==> src/rtl/i2c_pkg.sv <==
// Shared definitions for the I2C line-conditioning stage and its consumers.
// The bus-event encoding lets the master/slave FSMs see the last decoded
// bus event as a single value instead of three separate strobes.
package i2c_pkg;

    localparam int I2C_FILTER_LEN_DEFAULT = 4;
    localparam int I2C_TIMEOUT_W_DEFAULT  = 16;

    typedef enum logic [1:0] {
        EV_NONE,
        EV_START,
        EV_RSTART,
        EV_STOP
    } i2c_bus_event_t;

    // True for either kind of START.
    function automatic logic ev_is_start(input i2c_bus_event_t ev);
        return (ev == EV_START) || (ev == EV_RSTART);
    endfunction

endpackage

==> src/rtl/i2c_bus_monitor_if.sv <==
// Bundle between the bus monitor and the master/slave FSMs.
// The slave modport is the monitor's view: it consumes the synchronized
// lines and the registered drive values, and produces the conditioned
// lines, edge strobes, bus events and status.  The master modport is the
// opposite side (the block feeding and consuming the monitor).
// Strobes (scl_rise, scl_fall, start_det, rstart_det, stop_det, arb_lost,
// bus_timeout) are valid for exactly one clk cycle with no handshake: the
// consumer must sample them every cycle, there is no ready/back-pressure.
interface i2c_bus_monitor_if #(
    parameter int TIMEOUT_W = i2c_pkg::I2C_TIMEOUT_W_DEFAULT
);

    // Inputs to the monitor
    logic                  SDA_sync;
    logic                  SCL_sync;
    logic                  SDA_out;
    logic                  SCL_out;
    logic                  master_active;
    logic [TIMEOUT_W-1:0]  timeout_limit;

    // Outputs from the monitor
    logic                  SDA_filt;
    logic                  SCL_filt;
    logic                  scl_rise;
    logic                  scl_fall;
    logic                  start_det;
    logic                  rstart_det;
    logic                  stop_det;
    logic                  bus_busy;
    logic                  arb_lost;
    logic                  scl_stretch;
    logic                  bus_timeout;
    i2c_pkg::i2c_bus_event_t bus_event;

    modport slave (
        input  SDA_sync,
        input  SCL_sync,
        input  SDA_out,
        input  SCL_out,
        input  master_active,
        input  timeout_limit,
        output SDA_filt,
        output SCL_filt,
        output scl_rise,
        output scl_fall,
        output start_det,
        output rstart_det,
        output stop_det,
        output bus_busy,
        output arb_lost,
        output scl_stretch,
        output bus_timeout,
        output bus_event
    );

    modport master (
        output SDA_sync,
        output SCL_sync,
        output SDA_out,
        output SCL_out,
        output master_active,
        output timeout_limit,
        input  SDA_filt,
        input  SCL_filt,
        input  scl_rise,
        input  scl_fall,
        input  start_det,
        input  rstart_det,
        input  stop_det,
        input  bus_busy,
        input  arb_lost,
        input  scl_stretch,
        input  bus_timeout,
        input  bus_event
    );

endinterface

==> src/rtl/i2c_glitch_filter.sv <==
// Single-line glitch filter with edge strobes.
// The filtered value only follows the raw line after FILTER_LEN consecutive
// cycles of disagreement; any agreeing cycle restarts the count, so pulses
// shorter than FILTER_LEN cycles are swallowed.  rise/fall compare the
// filtered value against a one-cycle-delayed copy, so they are high during
// the single cycle in which the new filtered value first appears.
module i2c_glitch_filter #(
    parameter int FILTER_LEN = 4
) (
    input  logic clk,
    input  logic n_rst,
    input  logic raw,
    output logic filt,
    output logic rise,
    output logic fall
);

    // FILTER_LEN is limited to 1..15, so four bits always hold the count.
    localparam int          CNT_W    = 4;
    localparam logic [CNT_W-1:0] CNT_LAST = CNT_W'(FILTER_LEN - 1);

    logic [CNT_W-1:0] cnt_q, cnt_d;
    logic             filt_q, filt_d;
    logic             filt_dly_q;

    // Next-state: count disagreeing cycles, flip the filtered value on the last one.
    always_comb begin
        cnt_d  = '0;
        filt_d = filt_q;
        if (raw != filt_q) begin
            if (cnt_q == CNT_LAST) begin
                filt_d = raw;
                cnt_d  = '0;
            end else begin
                cnt_d = cnt_q + 1'b1;
            end
        end
    end

    // State registers; an idle I2C line is high, so reset to 1.
    always_ff @(posedge clk or negedge n_rst) begin
        if (!n_rst) begin
            cnt_q      <= '0;
            filt_q     <= 1'b1;
            filt_dly_q <= 1'b1;
        end else begin
            cnt_q      <= cnt_d;
            filt_q     <= filt_d;
            filt_dly_q <= filt_q;
        end
    end

    assign filt = filt_q;
    assign rise = filt_q & ~filt_dly_q;
    assign fall = ~filt_q & filt_dly_q;

endmodule

==> src/rtl/i2c_bus_monitor.sv <==
// I2C bus monitor: filters SDA/SCL, derives SCL edge strobes, decodes
// START / repeated START / STOP, tracks bus ownership, and flags
// arbitration loss, clock stretching and SCL-low timeout.
// START/STOP are only recognised while SCL has been high for at least one
// full cycle (SCL_filt high and not just risen), which also rejects the
// case where SDA and SCL change in the same cycle.
module i2c_bus_monitor
    import i2c_pkg::*;
#(
    parameter int FILTER_LEN = I2C_FILTER_LEN_DEFAULT,
    parameter int TIMEOUT_W  = I2C_TIMEOUT_W_DEFAULT
) (
    input  logic             clk,
    input  logic             n_rst,
    i2c_bus_monitor_if.slave bus
);

    // ------------------------------------------------------------------
    // Line conditioning
    // ------------------------------------------------------------------
    logic sda_filt, sda_rise, sda_fall;
    logic scl_filt, scl_rise, scl_fall;

    i2c_glitch_filter #(
        .FILTER_LEN (FILTER_LEN)
    ) u_sda_filter (
        .clk   (clk),
        .n_rst (n_rst),
        .raw   (bus.SDA_sync),
        .filt  (sda_filt),
        .rise  (sda_rise),
        .fall  (sda_fall)
    );

    i2c_glitch_filter #(
        .FILTER_LEN (FILTER_LEN)
    ) u_scl_filter (
        .clk   (clk),
        .n_rst (n_rst),
        .raw   (bus.SCL_sync),
        .filt  (scl_filt),
        .rise  (scl_rise),
        .fall  (scl_fall)
    );

    // SCL high now and in the previous cycle.
    logic scl_high_stable;
    assign scl_high_stable = scl_filt & ~scl_rise;

    // ------------------------------------------------------------------
    // State
    // ------------------------------------------------------------------
    i2c_bus_event_t       ev_q, ev_d;
    logic                 bus_busy_q, bus_busy_d;
    logic                 stretch_q, stretch_d;
    logic [TIMEOUT_W-1:0] tmo_cnt_q, tmo_cnt_d;

    logic                 tmo_counting;
    logic                 tmo_hit;
    logic                 arb_scl;
    logic                 arb_event;

    // Event decode: an SDA edge during a stable-high SCL is START or STOP.
    always_comb begin
        ev_d = EV_NONE;
        if (scl_high_stable) begin
            if (sda_fall) begin
                if (bus_busy_q) begin
                    ev_d = EV_RSTART;
                end else begin
                    ev_d = EV_START;
                end
            end else if (sda_rise) begin
                ev_d = EV_STOP;
            end
        end
    end

    // Timeout counting window and limit compare; a zero limit disables it.
    assign tmo_counting = bus_busy_q & ~scl_filt & (bus.timeout_limit != '0);
    assign tmo_hit      = tmo_counting && (tmo_cnt_q == (bus.timeout_limit - 1'b1));

    // Timeout counter next-state: count while SCL is held low, saturate, clear on hit.
    always_comb begin
        tmo_cnt_d = '0;
        if (tmo_counting && !scl_rise) begin
            if (tmo_hit) begin
                tmo_cnt_d = '0;
            end else if (tmo_cnt_q != '1) begin
                tmo_cnt_d = tmo_cnt_q + 1'b1;
            end else begin
                tmo_cnt_d = tmo_cnt_q;
            end
        end
    end

    // Bus ownership: a fresh START claims the bus, STOP or timeout frees it.
    always_comb begin
        bus_busy_d = bus_busy_q;
        if (ev_q == EV_START) begin
            bus_busy_d = 1'b1;
        end else if ((ev_q == EV_STOP) || tmo_hit) begin
            bus_busy_d = 1'b0;
        end
    end

    assign stretch_d = bus.SCL_out & ~scl_filt;

    // Arbitration loss: we released SDA but the bus reads low at SCL rise,
    // or a START/STOP appeared whose SDA level we were not driving.
    assign arb_scl   = scl_rise & bus.SDA_out & ~sda_filt;
    assign arb_event = (ev_d != EV_NONE) & (bus.SDA_out != sda_filt);

    // Register event, busy, stretch and timeout state.
    always_ff @(posedge clk or negedge n_rst) begin
        if (!n_rst) begin
            ev_q       <= EV_NONE;
            bus_busy_q <= 1'b0;
            stretch_q  <= 1'b0;
            tmo_cnt_q  <= '0;
        end else begin
            ev_q       <= ev_d;
            bus_busy_q <= bus_busy_d;
            stretch_q  <= stretch_d;
            tmo_cnt_q  <= tmo_cnt_d;
        end
    end

    // ------------------------------------------------------------------
    // Outputs
    // ------------------------------------------------------------------
    assign bus.SDA_filt    = sda_filt;
    assign bus.SCL_filt    = scl_filt;
    assign bus.scl_rise    = scl_rise;
    assign bus.scl_fall    = scl_fall;
    assign bus.start_det   = (ev_q == EV_START);
    assign bus.rstart_det  = (ev_q == EV_RSTART);
    assign bus.stop_det    = (ev_q == EV_STOP);
    assign bus.bus_busy    = bus_busy_q;
    assign bus.arb_lost    = bus.master_active & (arb_scl | arb_event);
    assign bus.scl_stretch = stretch_q;
    assign bus.bus_timeout = tmo_hit;
    assign bus.bus_event   = ev_q;

endmodule

==> src/flat_wrapper.sv <==
// flat-port wrapper written by rule: the top's interface ports become plain ports
module i2c_bus_monitor_flat import i2c_pkg::*;
#(
    parameter int FILTER_LEN = I2C_FILTER_LEN_DEFAULT,
    parameter int TIMEOUT_W  = I2C_TIMEOUT_W_DEFAULT
)
  (clk, n_rst, bus_SDA_sync, bus_SCL_sync, bus_SDA_out, bus_SCL_out, bus_master_active, bus_timeout_limit, bus_SDA_filt, bus_SCL_filt, bus_scl_rise, bus_scl_fall, bus_start_det, bus_rstart_det, bus_stop_det, bus_bus_busy, bus_arb_lost, bus_scl_stretch, bus_bus_timeout, bus_bus_event);
  i2c_bus_monitor_if #(.TIMEOUT_W(TIMEOUT_W)) bus_i ();
  input  logic clk;
  input  logic n_rst;
  input wire logic [$bits(bus_i.SDA_sync)-1:0] bus_SDA_sync;
  input wire logic [$bits(bus_i.SCL_sync)-1:0] bus_SCL_sync;
  input wire logic [$bits(bus_i.SDA_out)-1:0] bus_SDA_out;
  input wire logic [$bits(bus_i.SCL_out)-1:0] bus_SCL_out;
  input wire logic [$bits(bus_i.master_active)-1:0] bus_master_active;
  input wire logic [$bits(bus_i.timeout_limit)-1:0] bus_timeout_limit;
  output wire logic [$bits(bus_i.SDA_filt)-1:0] bus_SDA_filt;
  output wire logic [$bits(bus_i.SCL_filt)-1:0] bus_SCL_filt;
  output wire logic [$bits(bus_i.scl_rise)-1:0] bus_scl_rise;
  output wire logic [$bits(bus_i.scl_fall)-1:0] bus_scl_fall;
  output wire logic [$bits(bus_i.start_det)-1:0] bus_start_det;
  output wire logic [$bits(bus_i.rstart_det)-1:0] bus_rstart_det;
  output wire logic [$bits(bus_i.stop_det)-1:0] bus_stop_det;
  output wire logic [$bits(bus_i.bus_busy)-1:0] bus_bus_busy;
  output wire logic [$bits(bus_i.arb_lost)-1:0] bus_arb_lost;
  output wire logic [$bits(bus_i.scl_stretch)-1:0] bus_scl_stretch;
  output wire logic [$bits(bus_i.bus_timeout)-1:0] bus_bus_timeout;
  output wire logic [$bits(bus_i.bus_event)-1:0] bus_bus_event;
  assign bus_i.SDA_sync = bus_SDA_sync;
  assign bus_i.SCL_sync = bus_SCL_sync;
  assign bus_i.SDA_out = bus_SDA_out;
  assign bus_i.SCL_out = bus_SCL_out;
  assign bus_i.master_active = bus_master_active;
  assign bus_i.timeout_limit = bus_timeout_limit;
  assign bus_SDA_filt = bus_i.SDA_filt;
  assign bus_SCL_filt = bus_i.SCL_filt;
  assign bus_scl_rise = bus_i.scl_rise;
  assign bus_scl_fall = bus_i.scl_fall;
  assign bus_start_det = bus_i.start_det;
  assign bus_rstart_det = bus_i.rstart_det;
  assign bus_stop_det = bus_i.stop_det;
  assign bus_bus_busy = bus_i.bus_busy;
  assign bus_arb_lost = bus_i.arb_lost;
  assign bus_scl_stretch = bus_i.scl_stretch;
  assign bus_bus_timeout = bus_i.bus_timeout;
  assign bus_bus_event = bus_i.bus_event;
  i2c_bus_monitor #(.FILTER_LEN(FILTER_LEN), .TIMEOUT_W(TIMEOUT_W)) u_core (.clk(clk), .n_rst(n_rst), .bus(bus_i));
endmodule
==> config.mk <==
export PLATFORM = asap7
export DESIGN_NAME = i2c_bus_monitor_flat
export DESIGN_NICKNAME = d
export VERILOG_FILES = /design/src/rtl/i2c_pkg.sv /design/src/rtl/i2c_bus_monitor_if.sv /design/src/rtl/i2c_glitch_filter.sv /design/src/rtl/i2c_bus_monitor.sv /design/src/flat_wrapper.sv
export SDC_FILE = /design/constraint.sdc
export NUM_CORES = 1
export LEC_CHECK = 0
export BUFFER_PORTS_ARGS = -buffer_cell BUFx2_ASAP7_75t_R
export CORE_UTILIZATION = 30
export CORNER = BC
export DETAILED_ROUTE_END_ITERATION = 6
export GPL_ROUTABILITY_DRIVEN = 0
export PLACE_DENSITY = 0.6
export SYNTH_ARGS = -nofsm -noshare
export SYNTH_HDL_FRONTEND = slang
export SYNTH_SLANG_ARGS = --single-unit
==> constraint.sdc <==
# times in ps, capacitances in fF
create_clock -name clk -period 650 [get_ports clk]
set_clock_uncertainty 10 [all_clocks]
set_input_delay 97.5 -clock clk [delete_from_list [all_inputs] [get_ports clk]]
set_output_delay 97.5 -clock clk [all_outputs]
set_load 2 [all_outputs]
==> metrics.md, run 1 <==
| Metric | Value |
|---|---|
| Area of the die | `165 um^2` |
| CP peak stage delay | `54 ps` |
| Post-synth top area share | `34.3%` |
| Initial Utilization | `31.1%` |
| Worst reg-to-reg path cell count | `6` |
| Max clock buf depth | `2` |
| Power share of the clock group | `22.8%` |
| Hold-fix buffers, CTS | `0` |
| Hold EP | `u_core.u_scl_filter.cnt_q[2]` |
| R2R setup slack | `349 ps` |
| Cell variety after synth | `36` |
| Crit Path Category | `input port to primary output` |
| Startpoint types | `input port` |
| Average size of a mapped cell | `around 0.14 um^2` |
| Register area share after synthesis | `around a third` |
| Final antenna-violating net count | `0` |
| Die Y | `12.9 um` |
| Top cell by count, worst path | `BUFx2` |
| Clk slew on worst S/H paths | `16 ps` |
| Post_cts resized | `0` |
| Detail-routed via count per cell | `6.35` |
| TritonCTS clock tree | `built` |
| H-Tree Depth | `2` |
| Iteration-0 DRC Markers | `56` |
| Buffers added on ports | `35` |
| Slew Limit Fails | `0` |
| Sequential power share | `approximately 35%` |
| First-pass GRT wire length | `1.10 mm` |
| Max Cap Violations | `0` |
| Unrepaired setup endpoints after global routing | `false` |
| Synth warn | `1` |
| Final Util | `~37%` |
| Max FO, Critical Path | `19` |
| HPWL after DPL | `508 um` |
| GRT overflow | `0` |
| Start of the worst register-to-register path | `u_core.tmo_cnt_q[0]` |
| Antenna Cells | `0` |
| Drt first pass iters | `3` |
| Switching share of power | `37.1%` |
| Nets | `between 300 and 400` |
| Area Overhead vs Synth | `17.9%` |
| Final Instance Count excl. Fillers | `between 400 and 500` |
| Psw | `95.6 uW` |
| Share of layout cells above drive strength 1 | `a little under two fifths` |
| Dpl cells | `395` |
| Rel. slew slack | `65.7%` |
| Critical path, cell by cell | `BUFx2 > OR5x1 > OR3x1 > OA21x2 > AND5x1 > OA211x2 > BUFx2` |
| Synth top area cells | `DFFASRHQNx1 34%, XNOR2x2 8.2%, AND2x2 4.7%` |
| Final TNS setup | `0 ps` |
| Register bit count reported by yosys | `32` |
| WP data required | `543 ps` |
| Die W | `12.9 um` |
| Vias in the first global route | `2446` |
| Root buffer cell | `BUFx4` |
| Commonest non-fill, non-tap cell in the layout | `BUFx2` |
| Minimum clock period | `about 420 ps` |
| Logic pwr share | `approximately two fifths` |
| Top-level I/O count | `36` |
| Slew @ Worst Pin | `approximately 110 ps` |
| Core ar. | `114 um^2` |
| Final hold viol count | `0` |
| Post CTS Setup Buffer Count | `0` |
| Worst vdd rail ir drop | `between 1.5 and 2 mV` |
| Largest net degree at the start of global routing | `33` |
| Hold_sp | `u_core.u_scl_filter.cnt_q[2]` |
| Worst Hold Depth | `2` |
| Maximum clock frequency | `between 2000 and 2500 MHz` |
| GRT Total Usage | `5.02%` |
| PwrDens | `6170 nW/um^2` |
| Pint | `roughly 160 uW` |
| Routed Wire Length | `around 660 um` |
| Clock Sink Count | `32` |
| Site row count | `39` |
| Via count | `2561` |
| Routed WL per cell | `between 1.5 and 2 um` |
| Clock Latency Late Sink | `41 ps` |
| FF-to-FF End | `u_core.tmo_cnt_q[9]` |
| Synth area leader | `DFFASRHQNx1` |
| Final hold slack | `~42 ps` |
| Outcome | `complete, no violations` |
| Total CTS buffers | `5` |
| Final period util | `around 65%` |
| Post-Synthesis Cell Area | `35.4 um^2` |
| Crit. End Element | `primary output` |
| Class of the worst hold path | `register to register` |
| Final setup viols | `0` |
| CP arrival | `slightly above 300 ps` |
| CP max-delay cell | `OR5x1` |
| Leakage power total | `0.0222 uW` |
| Most frequent cells in the layout | `35 x BUFx2, 32 x DFFASRHQNx1, 32 x TIEHIx1` |
| Drt drc | `0` |
| Post-Synthesis Cells | `259` |
==> power groups by stage <==
stage | logic (uW) | clock network, uW | registers [uW]
after floorplan | 89.4 | 0 | 87.6
after detailed placement | 108 | 0 | 92.6
after CTS | 108 | 59.6 | 91.5
final | 107 | 58.8 | 91.2
after global routing | 112 | 61.6 | 92.9
after global placement | 107 | 0 | 92.7
==> state kept, by name (all words and copies together), names as in the netlist <==
register / count
u_core.bus.bus_busy: 1
u_core.bus.bus_event: 2
u_core.bus.scl_stretch: 1
u_core.tmo_cnt_q: 16
u_core.u_scl_filter.cnt_q: 4
u_core.u_scl_filter.filt: 1
u_core.u_scl_filter.filt_dly_q: 1
u_core.u_sda_filter.cnt_q: 4
u_core.u_sda_filter.filt: 1
u_core.u_sda_filter.filt_dly_q: 1
==> synth_stat cells <==
cell type	count
NOR3x1	1
OA21x2	9
AO21x2	10
AO21x1	8
AO221x1	3
AND3x2	1
OA31x2	3
AO22x1	1
TIEHIx1	1
BUFx6f	2
BUFx2	3
AOI211x1	2
NOR2x1	12
OR5x2	1
OAI21x1	7
XOR2x2	9
NAND2x1	17
OR5x1	6
BUFx3	3
XNOR2x1	3
AO32x1	1
NAND3x1	1
INVx1	24
DFFASRHQNx1	32
OR2x2	6
AND3x1	16
OA211x2	4
OR4x1	13
AND5x1	1
OR3x1	18
XNOR2x2	18
OAI22x1	1
AND2x2	19
AND4x1	1
AOI21x1	1
OA22x2	1
==> cell families after synthesis <==
| group | Yosys count | share of synthesized area (%) |
|---|---|---|
| flops | 32 | 34.3 |
| compound gates | 51 | 17.0 |
| simple gates | 113 | 29.7 |
| other cells | 1 | 0.124 |
| xor+xnor | 30 | 13.7 |
| buf+inv | 32 | 5.15 |
==> final cells by class <==
class	instances	area (um^2)
fillers	533	72.0
multi-input cells	194	21.4
flip-flops and latches	32	12.1
repair buffers	35	2.55
well taps	78	2.27
tie cells	32	1.40
inverters	24	1.05
clock buffers	7	0.860
clock inverters	1	0.0729
==> worst max path at each step <==
| stage | start | endpoint | slack [ps] |
|---|---|---|---|
| final | bus_timeout_limit[3] | bus_bus_timeout | 231 |
| after global routing | bus_timeout_limit[3] | bus_bus_timeout | 225 |
| after CTS | bus_timeout_limit[3] | bus_bus_timeout | 230 |
| after detailed placement | bus_timeout_limit[3] | bus_bus_timeout | 231 |
| after global placement | bus_timeout_limit[3] | bus_bus_timeout | 232 |
| after floorplan | bus_timeout_limit[7] | bus_bus_timeout | 281 |
==> routing by layer <==
metal	global-route usage, %	vias up	wire length [um]
M1	-	996	-
M2	12.0	1421	286
M3	9.31	130	295
M4	1.98	14	66
M5	1.32	0	13
M6	0	0	0
M7	0	-	0
==> critical path, delay by kind of cell <==
family | cells | cell delay (ps)
buf+inv | 2 | 32
compound gates | 2 | 62
simple gates | 3 | 118
==> per-stage QoR <==
| step | total power [uW] | worst slack [ps] | instance area, um^2 |
|---|---|---|---|
| 2_1_floorplan | 177 | 281 | 36.7 |
| 3_3_place_gp | 200 | 232 | 40.8 |
| 3_5_place_dp | 201 | 231 | 40.8 |
| 4_1_cts | 259 | 230 | 41.7 |
| 5_1_grt | 267 | 225 | 41.7 |
| 6_report | 257 | 231 | 41.7 |
No activity file was read; power rests on OpenSTA's default activity.
==> run 2, diff against run 1 <==
Settings changed: PLACE_DENSITY 0.6 to 0.62.
Clock period 650 ps to 340 ps, I/O delays scaled along.
==> run 2 against run 1 <==
Combinational power rose by 100%. Sequential share of layout area shrank 0.18 points. Flip-flop and latch count unchanged. Utilization grew 0.23 points. Clock-buffer cell count stayed put. Cell area rose by 0.63%. Clock power up 92%. Register-to-register slack worse by 310 ps. Highest routed layer unchanged.
==> metrics.md, run 2 (synthesized netlist as in run 1, its figures left out) <==
| Metric | Value |
|---|---|
| Outcome | `complete, no violations (unchanged)` |
| Final Util | `36.9% (was 36.7%)` |
| Startpoint types | `input port (unchanged)` |
| Max clock buf depth | `2 (unchanged)` |
| Pre-CTS WS | `23.1 ps (was 231 ps)` |
| CP max-delay cell | `OR5x1 (unchanged)` |
| Die Y | `12.9 um (unchanged)` |
| Clk slew on worst S/H paths | `16 ps (about the same)` |
| Final TNS setup | `0 ps (unchanged)` |
| TritonCTS clock tree | `built (unchanged)` |
| Final setup viols | `0 (unchanged)` |
| Clock Latency Late Sink | `41 ps (about the same)` |
| Largest net degree at the start of global routing | `33 (unchanged)` |
| Routed WL per cell | `1.69 um (was 1.64 um)` |
| Site row count | `39 (unchanged)` |
| Post CTS Setup Buffer Count | `0 (unchanged)` |
| Antenna Cells | `0 (unchanged)` |
| Slew @ Worst Pin | `111 ps (was 110 ps)` |
| First-pass GRT wire length | `1.11 mm (was 1.10 mm)` |
| Initial Utilization | `31.1% (unchanged)` |
| Critical path, cell by cell | `BUFx2 > OR5x1 > OR3x1 > XNOR2x1 > AOI211x1 > AND5x1 > OA211x2 > BUFx2 (was BUFx2 > OR5x1 > OR3x1 > OA21x2 > AND5x1 > OA211x2 > BUFx2)` |
| Hold-fix buffers, CTS | `0 (unchanged)` |
| Max reg flops | `16 (unchanged)` |
| PwrDens | `11900 nW/um^2 (was 6170 nW/um^2)` |
| Drt first pass iters | `4 (was 3)` |
| Share of layout cells above drive strength 1 | `38.7% (was 38.2%)` |
| Routed wl M3 | `306 um (was 295 um)` |
| Drt drc | `0 (unchanged)` |
| Detail-routed via count per cell | `6.40 (was 6.35)` |
| Area Overhead vs Synth | `18.7% (was 17.9%)` |
| Crit. End Element | `primary output (unchanged)` |
| H-Tree Depth | `2 (unchanged)` |
| Crit-path leading delay family | `simple AND/OR/NAND/NOR gates (unchanged)` |
| Max FO, Critical Path | `9 (was 19)` |
| Top-level I/O count | `36 (unchanged)` |
| CP arrival | `255 ps (was 312 ps)` |
| Buffers added on ports | `35 (unchanged)` |
| Root buffer cell | `BUFx4 (unchanged)` |
| HPWL after DPL | `516 um (was 508 um)` |
| Routed Wire Length | `685 um (was 662 um)` |
| Unrepaired setup endpoints after global routing | `false (unchanged)` |
| Area of the die | `165 um^2 (unchanged)` |
| Nets | `350 (was 347)` |
| Final antenna-violating net count | `0 (unchanged)` |
| Iteration-0 DRC Markers | `90 (was 56)` |
| Vias in the first global route | `2374 (was 2446)` |
| Total CTS buffers | `5 (unchanged)` |
| Core ar. | `114 um^2 (unchanged)` |
| Minimum clock period | `316 ps` |
| Final period util | `92.9%` |
| Worst vdd rail ir drop | `3.06 mV (was 1.65 mV)` |
| Post_cts resized | `0 (unchanged)` |
| Slew Limit Fails | `0 (unchanged)` |
| CP peak stage delay | `54 ps (about the same)` |
| GRT overflow | `0 (unchanged)` |
| Biggest register | `u_core.tmo_cnt_q (unchanged)` |
| Final WS setup | `24.3 ps (was 231 ps)` |
| Most frequent cells in the layout | `35 x BUFx2, 32 x DFFASRHQNx1, 32 x TIEHIx1 (unchanged)` |
| Largest regs | `u_core.tmo_cnt_q x16, u_core.u_scl_filter.cnt_q x4, u_core.u_sda_filter.cnt_q x4 (unchanged)` |
| Rel. slew slack | `65.3% (was 65.7%)` |
| Commonest non-fill, non-tap cell in the layout | `BUFx2 (unchanged)` |
| Crit Path Category | `input port to primary output (unchanged)` |
| Leakage power total | `0.0225 uW (was 0.0222 uW)` |
| Max Cap Violations | `0 (unchanged)` |
| Die W | `12.9 um (unchanged)` |
| Final hold viol count | `0 (unchanged)` |
| WL M4 | `67 um (was 66 um)` |
| DRT M2 WL | `296 um (was 286 um)` |
| Via count | `2600 (was 2561)` |
| WP data required | `279 ps (was 543 ps)` |
| Worst path bufs/invs | `2 (unchanged)` |
| Class of the worst hold path | `input port to register (was register to register)` |
| Clock Sink Count | `32 (unchanged)` |
| GRT Total Usage | `5.14% (was 5.02%)` |
| Maximum clock frequency | `3170 MHz` |
| Top cell by count, worst path | `BUFx2 (unchanged)` |
## run 2: cell count changes in the layout (fill, tap and decap cells not counted)
cell / change
BUFx3: +3
## run 2: final timing paths
kind	depth (start not counted)	slack, ps	end	start
worst min register to register	2	42	u_core.u_scl_filter.cnt_q[2]	u_core.u_scl_filter.cnt_q[2]
worst min-delay path	2	11	u_core.bus.scl_stretch	bus_SCL_out
worst max register to register	6	43	u_core.tmo_cnt_q[4]	u_core.tmo_cnt_q[1]
max in group asynchronous	1	253	u_core.u_sda_filter.filt	n_rst
min in group asynchronous	1	14	u_core.bus.scl_stretch	n_rst
worst max-delay path	8	24	bus_bus_timeout	bus_timeout_limit[3]
## run 2: power breakdown
group          internal (uW)  switching, uW
clock network           62.9           50.1
registers                137           33.3
logic                    115            102
## run 2: worst register-to-register path, stage delays in order (launching register included)
cell and delay [ps]:
DFFASRHQNx1 60, OR4x1 46, OR5x1 49, OR4x1 46, NOR2x1 15, AND3x2 37
AO21x2 21
## run 2: final cells by class
class,instances,area [um^2]
tap,78,2.27
sequential,32,12.1
clock buffer,7,0.860
inverter,24,1.05
clock inverter,1,0.0729
tie,32,1.40
multi-input combinational,194,21.4
fill,554,71.7
timing repair buffer,38,2.81
## run 2: per-layer routing
layer | vias up | track usage, % | share of wire [%]
M2 | 1431 | 12.9 | 43
M5 | 0 | 1.32 | 2.2
M1 | 1002 | - | -
M4 | 16 | 2.20 | 9.8
M7 | - | 0 | 0
M6 | 0 | 0 | 0
M3 | 151 | 8.98 | 45
## run 2: through the flow
step	cell area (um^2)	power [uW]	std cells	hold slack [ps]
after floorplan	36.7	338	290	15.2
after global placement	41.0	389	398	41.9
after detailed placement	41.0	390	398	41.8
after CTS	42.0	503	406	10.5
after global routing	42.0	520	406	8.89
final	42.0	500	406	10.9
